[config.mk]
export PLATFORM = ihp-sg13g2
export DESIGN_NAME = mem_arbiter_flat
export DESIGN_NICKNAME = d
export VERILOG_FILES = /design/src/rtl/mem_arbiter_if.sv /design/src/rtl/mem_arbiter.sv /design/src/flat_wrapper.sv
export SDC_FILE = /design/constraint.sdc
export NUM_CORES = 1
export LEC_CHECK = 0
export ABC_AREA = 1
export BUFFER_PORTS_ARGS = -buffer_cell sg13g2_buf_2
export CAP_MARGIN = 10
export CORE_AREA = 18 18 119 122
export CTS_BUF_LIST = sg13g2_buf_8
export CTS_CLUSTER_DIAMETER = 80
export CTS_CLUSTER_SIZE = 6
export DETAILED_ROUTE_END_ITERATION = 8
export DIE_AREA = 0 0 137 140
export GPL_TIMING_DRIVEN = 0
export PLACE_DENSITY = 0.78
export RECOVER_POWER = 25
export SLEW_MARGIN = 0
export SYNTH_ARGS = -nofsm -noshare
export SYNTH_HDL_FRONTEND = slang
export SYNTH_SLANG_ARGS = --single-unit
[constraint.sdc]
create_clock -name clk -period 1.1 [get_ports clk]
set_input_delay 0.275 -clock clk [delete_from_list [all_inputs] [get_ports clk]]
set_output_delay 0.275 -clock clk [all_outputs]
set_load 0.02 [all_outputs]
[src/rtl/mem_arbiter_if.sv]
// Handshake bundle between the fetch/data requesters, mem_arbiter and the shared
// single-ported memory (1-cycle read latency).
interface mem_arbiter_if;
    logic        if_req;
    logic [31:0] if_addr;
    logic        if_gnt;
    logic        if_rvalid;
    logic [31:0] if_rdata;

    logic        d_req;
    logic        d_wen;
    logic [31:0] d_addr;
    logic [31:0] d_wdata;
    logic [2:0]  d_func3;
    logic        d_gnt;
    logic        d_rvalid;
    logic [31:0] d_rdata;

    logic        memory_wen;
    logic [31:0] memory_ra;
    logic [31:0] memory_wa;
    logic [31:0] memory_wd;
    logic [2:0]  memory_func3;
    logic [31:0] memory_rd;

    modport slave (
        input  if_req, if_addr, d_req, d_wen, d_addr, d_wdata, d_func3, memory_rd,
        output if_gnt, if_rvalid, if_rdata, d_gnt, d_rvalid, d_rdata,
               memory_wen, memory_ra, memory_wa, memory_wd, memory_func3
    );

    modport master (
        output if_req, if_addr, d_req, d_wen, d_addr, d_wdata, d_func3, memory_rd,
        input  if_gnt, if_rvalid, if_rdata, d_gnt, d_rvalid, d_rdata,
               memory_wen, memory_ra, memory_wa, memory_wd, memory_func3
    );
endinterface

[src/rtl/mem_arbiter.sv]
// Two-port (fetch/data) arbiter onto one memory port. Default: data priority with a
// fetch starvation limit; define ROUND_ROBIN_EN for round-robin arbitration instead.
module mem_arbiter #(
    parameter int unsigned STARVE_LIMIT = 4
) (
    input logic          clk,
    input logic          reset,
    mem_arbiter_if.slave bus
);
    typedef enum logic [1:0] {IDLE, RD_IF, RD_D, WR_D} state_t;

    state_t state;
    logic   pick_if;
    logic   gnt_if;
    logic   gnt_d;

`ifdef ROUND_ROBIN_EN
    typedef enum logic {LAST_IF, LAST_D} last_t;
    last_t last_win;

    always_comb pick_if = bus.if_req && (!bus.d_req || last_win == LAST_D);
`else
    localparam logic [2:0] LIMIT = 3'(STARVE_LIMIT);
    logic [2:0] starve;

    always_comb pick_if = bus.if_req && (!bus.d_req || starve == LIMIT);
`endif

    // Grants are masked during reset so every output is quiet while reset is high.
    assign gnt_if = !reset && pick_if;
    assign gnt_d  = !reset && bus.d_req && !pick_if;

    assign bus.if_gnt     = gnt_if;
    assign bus.d_gnt      = gnt_d;
    assign bus.memory_wen = gnt_d && bus.d_wen;

    always_comb begin
        bus.memory_ra    = '0;
        bus.memory_wa    = '0;
        bus.memory_wd    = '0;
        bus.memory_func3 = '0;
        if (gnt_if) begin
            bus.memory_ra    = bus.if_addr;
            bus.memory_wa    = bus.if_addr;
            bus.memory_func3 = 3'b010;
        end else if (gnt_d) begin
            bus.memory_ra    = bus.d_addr;
            bus.memory_wa    = bus.d_addr;
            bus.memory_wd    = bus.d_wdata;
            bus.memory_func3 = bus.d_func3;
        end
    end

    assign bus.if_rvalid = (state == RD_IF);
    assign bus.d_rvalid  = (state == RD_D);
    assign bus.if_rdata  = (state == RD_IF) ? bus.memory_rd : '0;
    assign bus.d_rdata   = (state == RD_D)  ? bus.memory_rd : '0;

    always_ff @(posedge clk or posedge reset) begin
        if (reset) begin
            state <= IDLE;
`ifdef ROUND_ROBIN_EN
            last_win <= LAST_D;
`else
            starve <= '0;
`endif
        end else begin
            if (gnt_if)
                state <= RD_IF;
            else if (gnt_d)
                state <= bus.d_wen ? WR_D : RD_D;
            else
                state <= IDLE;
`ifdef ROUND_ROBIN_EN
            if (gnt_if)
                last_win <= LAST_IF;
            else if (gnt_d)
                last_win <= LAST_D;
`else
            if (gnt_if || !bus.if_req)
                starve <= '0;
            else if (gnt_d && starve != LIMIT)
                starve <= starve + 3'd1;
`endif
        end
    end
endmodule
[src/flat_wrapper.sv]
// flat-port wrapper written by rule: the top's interface ports become plain ports
module mem_arbiter_flat 
#(
    parameter int unsigned STARVE_LIMIT = 4
)
  (clk, reset, bus_if_req, bus_if_addr, bus_d_req, bus_d_wen, bus_d_addr, bus_d_wdata, bus_d_func3, bus_memory_rd, bus_if_gnt, bus_if_rvalid, bus_if_rdata, bus_d_gnt, bus_d_rvalid, bus_d_rdata, bus_memory_wen, bus_memory_ra, bus_memory_wa, bus_memory_wd, bus_memory_func3);
  mem_arbiter_if bus_i ();
  input logic clk;
  input logic reset;
  input wire logic [$bits(bus_i.if_req)-1:0] bus_if_req;
  input wire logic [$bits(bus_i.if_addr)-1:0] bus_if_addr;
  input wire logic [$bits(bus_i.d_req)-1:0] bus_d_req;
  input wire logic [$bits(bus_i.d_wen)-1:0] bus_d_wen;
  input wire logic [$bits(bus_i.d_addr)-1:0] bus_d_addr;
  input wire logic [$bits(bus_i.d_wdata)-1:0] bus_d_wdata;
  input wire logic [$bits(bus_i.d_func3)-1:0] bus_d_func3;
  input wire logic [$bits(bus_i.memory_rd)-1:0] bus_memory_rd;
  output wire logic [$bits(bus_i.if_gnt)-1:0] bus_if_gnt;
  output wire logic [$bits(bus_i.if_rvalid)-1:0] bus_if_rvalid;
  output wire logic [$bits(bus_i.if_rdata)-1:0] bus_if_rdata;
  output wire logic [$bits(bus_i.d_gnt)-1:0] bus_d_gnt;
  output wire logic [$bits(bus_i.d_rvalid)-1:0] bus_d_rvalid;
  output wire logic [$bits(bus_i.d_rdata)-1:0] bus_d_rdata;
  output wire logic [$bits(bus_i.memory_wen)-1:0] bus_memory_wen;
  output wire logic [$bits(bus_i.memory_ra)-1:0] bus_memory_ra;
  output wire logic [$bits(bus_i.memory_wa)-1:0] bus_memory_wa;
  output wire logic [$bits(bus_i.memory_wd)-1:0] bus_memory_wd;
  output wire logic [$bits(bus_i.memory_func3)-1:0] bus_memory_func3;
  assign bus_i.if_req = bus_if_req;
  assign bus_i.if_addr = bus_if_addr;
  assign bus_i.d_req = bus_d_req;
  assign bus_i.d_wen = bus_d_wen;
  assign bus_i.d_addr = bus_d_addr;
  assign bus_i.d_wdata = bus_d_wdata;
  assign bus_i.d_func3 = bus_d_func3;
  assign bus_i.memory_rd = bus_memory_rd;
  assign bus_if_gnt = bus_i.if_gnt;
  assign bus_if_rvalid = bus_i.if_rvalid;
  assign bus_if_rdata = bus_i.if_rdata;
  assign bus_d_gnt = bus_i.d_gnt;
  assign bus_d_rvalid = bus_i.d_rvalid;
  assign bus_d_rdata = bus_i.d_rdata;
  assign bus_memory_wen = bus_i.memory_wen;
  assign bus_memory_ra = bus_i.memory_ra;
  assign bus_memory_wa = bus_i.memory_wa;
  assign bus_memory_wd = bus_i.memory_wd;
  assign bus_memory_func3 = bus_i.memory_func3;
  mem_arbiter #(.STARVE_LIMIT(STARVE_LIMIT)) u_core (.clk(clk), .reset(reset), .bus(bus_i));
endmodule
==> results.md, run 1 <==
- Pin count of the biggest net entering global routing: 11
- Die Y: 140 um
- Hold-fix buffers, CTS: 0
- Total Routed Length: approximately 26 mm
- Tap cell count: 0
- CTS Root Cell: buf_8
- TritonCTS Sinks: 5
- Clock Pin Slew Worst Setup and Hold Paths: 0.02 ns
- # DRC: 0
- Synth area leaders: nor2_1 17%, buf_1 14%, nand4_1 13%, nand3_1 12%, nor2b_1 12%
- CTS H-tree lvls: 1
- Initial DRT Pass Iterations: 5
- Design area: 0.00951 mm^2
- Slew Viols, Final: 0
- Post-synthesis cell type count: 14
- Final Hold Viols: 0
- Normalized max-slew margin: between 90% and 100%
- Clock buffer count from CTS: 3
- CP arrival: 1.17 ns
- DR WL Metal4: 2.78 mm
- Overall die width: around 140 um
- First-pass GRT wire length: around 29 mm
- Share of cells above drive strength 1: about four fifths
- Max-fanout violation count: 0
- Fin nets: 847
- GRT Overall Usage: ~14%
- Core Box Area: approximately 0.010 mm^2
- Final worst slack: -0.342 ns
- Fin crit period: 1.44 ns
- Yosys warnings: 1
- Worst Path Required: roughly 0.8 ns
- Area Overhead vs Synth: 246%
- Unrepaired setup endpoints after global routing: yes
- DP Area: between 0.006 and 0.007 mm^2
- Status: complete, but fails checks
- Crit end category: output pin
- Cell Rows: 27
- Syn Inst Count: about 320
- Die footprint: about 0.019 mm^2
- Initial antenna violation count: 0
- Worst reg2reg startpoint: u_core.starve[0]
- Via density: around 5.7
- Final worst path period share: 131%
- Vias: 4060
- IO Port Bufs: 302
- CP endpoint: bus_memory_wa[18]
- Min Hold Slack: approximately 0.41 ns
- Initial Util: about 27%
- Clock Latency Late Sink: 0.12 ns
- First-iteration detailed-routing DRC count: 510
- Critical Path Start Type: register
- Failing checks: negative setup slack
- Critical path type: reg -> out
- Sequential-to-total area share from yosys stat: between 8 and 9%
- Max Fanout on Critical Path: 8
- Num ports: ~300
- Fmax: ~690 MHz
- Clock Path Buffers: 2
- Worst Hold Class: reg -> reg
- Cell depth of the worst flop-to-flop path: 9
- Post-synth top area cell: nor2_1
- Power Density: approximately 230 mW/mm^2
- Worst slack at placement: -0.600 ns
- ANT nets after route: 0
- Wl on Metal2: 12.5 mm
- FF+latch count, synth: 5
- Filler instances: 217
- Post-Syn Area: 0.00275 mm^2
- CTS tree: built
- Reg2reg end: u_core.state[0]
- RePlAce Congestion: roughly 0.65
- Pleak: roughly 230 nW
- WL/cell: about 37 um
- Tightest Pin Transition: around 0.19 ns
- Setup Skew: around 0.00075 ns
- DR WL Metal3: 11.1 mm
- Vias in the first global route: around 3400
- Max_cap viols: 0
- Final setup vio count: around 160
- Grt ovf: 0
- Synthesized area per cell: 8.52 um^2
- Post-route setup TNS: -30.26 ns
- Detailed placement HPWL: 15.9 mm
- Synth Net Count: 459
- R2r setup slk: ~0.090 ns
- CP startpoint: u_core.starve[1]
- Diode count: 0
- Peak VDD IR: ~3.5 mV
- Yosys top cell area share: about 17%
==> layer usage <==
layer   vias to the layer above  global-route usage [%]  part of all wire [%]
Metal3                      338                    21.6                    42
Metal2                     1956                    35.3                    47
Metal1                     1764                       -                     -
Metal4                        2                   0.222                    11
Metal5                        -                       0                 0.045
==> area by class of cell <==
type	instances	area, um^2	share of cell area (%)
flip-flops and latches	5	250	2.63
plain buffers	55	813	8.54
repair buffers	385	5760	60.5
clock buffers	3	70.8	0.744
clock inverters	1	5.44	0.0572
inverters	45	290	3.05
multi-input cells	216	2320	24.4
==> metrics by stage <==
stage | util (%) | power, mW | std cells
after CTS | 75.2 | 1.74 | 687
after global routing | 92.9 | 2.22 | 710
after floorplan | - | 0.725 | 323
after global placement | 57.2 | 1.13 | 625
after detailed placement | 59.0 | 1.17 | 651
final | 92.9 | 2.15 | 710
==> timing repair <==
action	CTS	global route
endpoints found under the hold margin	0	0
setup buffers	33	31
resized for setup	169	164
pin swaps	26	34
setup endpoints to repair	151	162
==> state kept, by name, summed over array words and instances (netlist names) <==
name,flops
u_core.starve,3
u_core.state,2
==> critical path, stage by stage (launching register included) <==
cell and delay (ns):
dfrbpq_2 0.18, nor2_2 0.06, nand2_2 0.05, nand2_2 0.06
nand2_2 0.12, buf_8 0.11, buf_16 0.07, buf_16 0.07
nand3_1 0.06, nand2_2 0.08, buf_2 0.10, buf_8 0.08
==> worst min-delay path by stage <==
stage | startpoint | to | slack [ns] | depth (start not counted)
after floorplan | u_core.starve[2] | u_core.starve[2] | 0.32 | 3
after global placement | u_core.starve[2] | u_core.starve[2] | 0.34 | 3
after detailed placement | u_core.starve[2] | u_core.starve[2] | 0.34 | 3
after CTS | bus_d_wen | u_core.state[0] | 0.35 | 3
after global routing | u_core.starve[2] | u_core.starve[2] | 0.44 | 3
final | u_core.starve[2] | u_core.starve[2] | 0.41 | 3
==> cell usage after synthesis <==
library cell	count
a21oi_1	2
buf_1	54
buf_2	3
dfrbpq_1	5
inv_1	44
inv_2	1
nand2_1	40
nand2_2	3
nand3_1	35
nand4_1	32
nor2_1	66
nor2b_1	35
o21ai_1	1
xnor2_1	2
==> kinds of logic after synthesis <==
kind of cell / Yosys count / synth area share (%)
compound gates: 3 / 0.989
flops: 5 / 8.90
xor+xnor: 2 / 1.05
buf+inv: 102 / 24.2
simple gates: 211 / 64.9
==> layout by cell type, fill, tap and decap left out, drive strengths merged <==
master	instances
buf	443
nor2	66
inv	46
nand2	43
nand3	35
nor2b	35
nand4	32
dfrbpq	5
a21oi	2
xnor2	2
o21ai	1
==> where the power goes <==
part	internal (mW)	switching [mW]
clock	0.203	0.0878
sequential	0.260	0.00469
combinational	0.905	0.693
total	1.37	0.785
(Power assumes the default switching activity.)
==> run 2, diff against run 1 <==
PLACE_DENSITY = 0.81   (was 0.78)
==> results.md, run 2 (same netlist as run 1, synthesis figures left out) <==
- Status: complete, but fails checks
- Failing checks: negative setup slack
- Fin crit period: 1.51 ns
- GRT Overall Usage: 14.1%
- Diode count: 0
- Grt ovf: 0
- First-iteration detailed-routing DRC count: just over 500
- Area Overhead vs Synth: 222%
- Most frequent cells in the layout: 270 x buf_2, 109 x buf_8, 41 x inv_1
- Clock Pin Slew Worst Setup and Hold Paths: around 0.02 ns
- Final worst slack: -0.406 ns
- Cell Rows: 27
- Detailed placement HPWL: roughly 16 mm
- IO Port Bufs: 302
- Worst path depth: 11
- Clock buffer count from CTS: 3
- Final setup vio count: around 100
- CP top delay family: simple AND/OR/NAND/NOR gates
- Most used routing layer in global routing: Metal2
- Vias: 3915
- Via density: approximately 5.6
- Critical path buffers and inverters: 5
- Max-fanout violation count: 0
- Max incr delay on CP: 0.19 ns
- First-pass GRT wire length: 29.0 mm
- Critical path type: reg -> out
- Num ports: a little over 300
- CP endpoint: bus_memory_wa[4]
- Clock Latency Late Sink: about 0.12 ns
- Core Box Area: ~0.010 mm^2
- Die Y: around 140 um
- Total chip power: around 2 mW
- Global Route Metal3 Usage: between 20 and 25%
- Metal2 Use GR: between 30 and 40%
- Setup Skew: approximately 0.00086 ns
- Unrepaired setup endpoints after global routing: yes
- Initial antenna violation count: 0
- GR Util Metal4: less than 1%
- Storage element area: 250 um^2
- Crit path max-delay cell type: dfrbpq_2
- Commonest non-fill, non-tap cell in the layout: buf_2
- Reg2reg end: u_core.state[1]
- RePlAce Congestion: ~0.65
- Die footprint: between 0.015 and 0.02 mm^2
- CTS Root Cell: buf_8
- Max_cap viols: 0
- Multi-input logic area: 0.00222 mm^2
- Overall die width: roughly 140 um
- Crit end category: output pin
- Dpl cells: 651
- Clock Path Buffers: 2
- Final Hold Viols: 0
- Hold-fix buffers, CTS: 0
- CP arrival: around 1.2 ns
- Top flop regs: u_core.starve: 3 flops, u_core.state: 2 flops
- Worst Hold Class: reg -> reg
- Reg with most FFs: u_core.starve
- Worst Path Required: between 0.8 and 0.9 ns
- Power Density: 228 mW/mm^2
- Worst reg2reg startpoint: u_core.starve[1]
- CP startpoint: u_core.starve[1]
- Vias in the first global route: 3361
- Filler instances: ~320
- Initial Util: 26.9%
- Pleak: ~240 nW
- TritonCTS Sinks: 5
- Max Fanout on Critical Path: 8
- Critical Path Start Type: register
- # DRC: 0
- Largest register FFs: 3
- Most common cell on crit path: nand2_2
- Worst Hold Launch: u_core.starve[2]
- Peak VDD IR: about 3.5 mV
- ANT nets after route: 0
- Crit-path cells: nor2_2 > nand2_2 > nand2_2 > nand2_2 > buf_2 > buf_8 > buf_16 > nand3_1 > nand2_2 > buf_2 > buf_8
- CTS H-tree lvls: 1
- WL/cell: 34.4 um
- Pin count of the biggest net entering global routing: 11
- Finished Layout Cells: 704
- CTS tree: built
- Final worst path period share: 137%
- Slew Viols, Final: 0
- Tightest Pin Transition: 0.205 ns
- Cell depth of the worst flop-to-flop path: 10
- R2r setup slk: about 0.04 ns
- Fmax: between 600 and 700 MHz
- Initial DRT Pass Iterations: 5
- Fin nets: between 800 and 900
- Share of cells above drive strength 1: between 70% and 80%
- Total Routed Length: 24.2 mm
- Tap cell count: 0
- Normalized max-slew margin: around 90%
[run 2: changes by cell type in the layout (fill, tap and decap cells not counted), sizes merged]
cell  before  now
buf      443  437
[run 2: per-stage QoR]
stage / TNS, ns / hold slack, ns / utilization (%) / area [um^2] / worst slack [ns]
5_1_grt: -36.56 / 0.419 / 86.5 / 8850 / -0.447
3_3_place_gp: -20.22 / 0.348 / 57.2 / 5860 / -0.287
6_report: -30.62 / 0.404 / 86.5 / 8850 / -0.406
2_1_floorplan: -0.435 / 0.323 / - / 3120 / -0.0145
4_1_cts: -23.96 / 0.347 / 73.4 / 7510 / -0.289
3_5_place_dp: -45.81 / 0.359 / 59.0 / 6040 / -0.624
[run 2: where the power goes]
part	internal, mW	switching [mW]
combinational	0.830	0.647
sequential	0.260	0.00450
clock	0.203	0.0716
[run 2: layout make-up]
class                   count  share of cell area [%]
repair buffers            379                    59.8
multi-input cells         216                    25.1
plain buffers              55                    8.28
inverters                  45                    3.07
flip-flops and latches      5                    2.83
clock buffers               3                   0.799
clock inverters             1                  0.0615
[run 2: repair_timing]
item | CTS | global route
resized for setup | 138 | 125
setup buffers | 26 | 32
endpoints found under the setup margin | 151 | 149
pin swaps | 20 | 31
[run 2: how the worst min path moves through the flow]
stage	end	slack, ns	cells after the start
final	u_core.starve[2]	0.40	3
after detailed placement	u_core.starve[1]	0.36	4
after global placement	u_core.starve[1]	0.35	4
after floorplan	u_core.starve[2]	0.32	3
after global routing	u_core.starve[2]	0.42	3
after CTS	u_core.state[0]	0.35	3
[run 2: worst min-delay path: stages, from the launching register on]
cell	delay (ns)
dfrbpq_1	0.19
xnor2_1	0.10
nand2_1	0.06
inv_1	0.03
[run 2: layer usage]
metal,vias to the layer above,wire length (um)
Metal5,-,37
Metal4,6,2320
Metal3,347,10500
Metal2,1810,11300
Metal1,1752,-
==> run 3, diff against run 2 <==
CORE_AREA = 18 18 111 114   (was 18 18 119 122)
DIE_AREA = 0 0 129 132   (was 0 0 137 140)
PLACE_DENSITY = 0.9   (was 0.81)
clock period = 1.85 ns   (was 1.1 ns; I/O delays follow)
==> results.md, run 3 (same netlist as run 1, synthesis figures left out) <==
- Initial antenna violation count: 0
- Total Routed Length: 16.6 mm
- Pleak: roughly 220 nW
- Reg with most FFs: u_core.starve
- Final setup vio count: 0
- Detailed placement HPWL: roughly 15 mm
- Initial DRT Pass Iterations: 4
- Most frequent cells in the layout: 282 x buf_2, 98 x buf_1, 66 x nor2_1
- Die footprint: between 0.015 and 0.02 mm^2
- Finished Layout Cells: around 660
- CP startpoint: reset
- IO Port Bufs: roughly 300
- Hold path endpoint: u_core.starve[2]
- Die Y: roughly 130 um
- Clock Path Buffers: 2
- Fin nets: ~800
- Vias in the first global route: roughly 3000
- TritonCTS Sinks: 5
- Max Fanout on Critical Path: 8
- Setup Skew: approximately 0.00048 ns
- Reg2reg end: u_core.state[1]
- Power Density: around 140 mW/mm^2
- Peak VDD IR: 1.63 mV
- R2r setup slk: a little under 0.8 ns
- Slew Viols, Final: 0
- Grt ovf: 0
- Worst Path Required: 1.39 ns
- Crit path max-delay cell type: buf_4
- Normalized max-slew margin: between 90 and 100%
- Worst reg2reg startpoint: u_core.starve[0]
- Share of cells above drive strength 1: between 40% and 50%
- WL/cell: approximately 25 um
- Via density: 4.83
- Num ports: between 300 and 400
- Diode count: 0
- First-iteration detailed-routing DRC count: 286
- Overall die width: 129 um
- Fin crit period: approximately 1.8 ns
- Tap cell count: 0
- CTS tree: built
- # DRC: 0
- GRT Overall Usage: 12.2%
- Max-fanout violation count: 0
- Clock Pin Slew Worst Setup and Hold Paths: 0.02 ns
- Max incr delay on CP: 0.15 ns
- Max_cap viols: 0
- ANT nets after route: 0
- Filler instances: roughly 500
- Final Hold Viols: 0
- CP arrival: between 1 and 1.5 ns
- Commonest non-fill, non-tap cell in the layout: buf_2
- Area Overhead vs Synth: 115%
- Min Hold Slack: between 0.3 and 0.4 ns
- Status: completed
- Tightest Pin Transition: 0.161 ns
- Crit-path cells: buf_2 > inv_2 > buf_8 > buf_2 > buf_4 > nand4_1 > nand2_2 > buf_1 > buf_2
- Clock Latency Late Sink: about 0.12 ns
- Storage element area: 245 um^2
- Worst Hold Class: reg -> reg
- Largest register FFs: 3
- Cell Rows: 25
- Crit end category: output pin
- Critical path type: in -> out
- Dpl cells: ~650
- First-pass GRT wire length: between 20 and 25 mm
- Core Box Area: between 0.008 and 0.009 mm^2
- Clock buffer count from CTS: 3
- Final worst path period share: between 90% and 100%
- Multi-input logic area: 0.00186 mm^2
- CTS Root Cell: buf_8
- Most common cell on crit path: buf_2
- Top flop regs: u_core.starve: 3 flops, u_core.state: 2 flops
- Critical Path Start Type: input pin
- Cell depth of the worst flop-to-flop path: 8
- Initial Util: about a third
- CTS H-tree lvls: 1
- Pin count of the biggest net entering global routing: 11
- Vias: around 3200
- Hold depth: 3
- Fmax: around 560 MHz
- Hold-fix buffers, CTS: 0
- RePlAce Congestion: around 0.65
- Worst Hold Launch: u_core.starve[2]
-- run 3: metrics by stage --
stage / util (%) / area, um^2 / setup WS (ns) / setup TNS, ns / total power [mW]
2_1_floorplan: - / 2750 / 0.189 / 0 / 0.391
3_3_place_gp: 62.7 / 5490 / -0.0221 / -0.0847 / 0.625
3_5_place_dp: 64.9 / 5680 / -0.259 / -14.02 / 0.651
4_1_cts: 66.5 / 5820 / 0.00598 / 0 / 0.817
5_1_grt: 67.6 / 5920 / -0.00242 / -0.00242 / 0.869
6_report: 67.6 / 5920 / 0.0564 / 0 / 0.825
-- run 3: layout make-up --
class / instances / share of cell area [%]
inverter: 45 / 4.26
multi-input combinational: 216 / 31.5
clock buffer: 3 / 1.20
sequential: 5 / 4.14
timing repair buffer: 335 / 51.3
buffer: 57 / 7.51
clock inverter: 1 / 0.0920
-- run 3: critical path, delay by kind of cell --
family / cells / cell delay (ns)
buffers and inverters: 7 / 0.64
and+or+nand+nor: 2 / 0.23
-- run 3: worst max path at each step --
stage                         to  slack, ns  depth (start not counted)
2_1_floorplan  bus_memory_wa[16]       0.19                          7
6_report       bus_memory_wa[22]       0.06                          9
3_5_place_dp    bus_memory_wa[2]      -0.26                         11
3_3_place_gp   bus_memory_wa[27]      -0.02                          9
5_1_grt        bus_memory_wa[10]     -0.002                          9
4_1_cts        bus_memory_wa[10]      0.006                          9
-- run 3: report_power, final --
| part | total (mW) | internal, mW | switching (mW) |
|---|---|---|---|
| combinational | 0.514 | 0.233 | 0.281 |
| sequential | 0.155 | 0.153 | 0.00213 |
| clock | 0.156 | 0.120 | 0.0352 |
| total | 0.825 | 0.507 | 0.318 |
-- run 3: repair_timing --
item                       CTS  global route
cloned                       0             0
gates resized for setup     20            24
pin swaps                    1             5
setup buffers                3             4
setup endpoints to repair   85            58
-- run 3: routing by layer --
metal / GRT usage, % / routed length, um
Metal3: 17.2 / 6690
Metal4: 0.432 / 713
Metal5: 0 / 0
Metal2: 32.7 / 9160
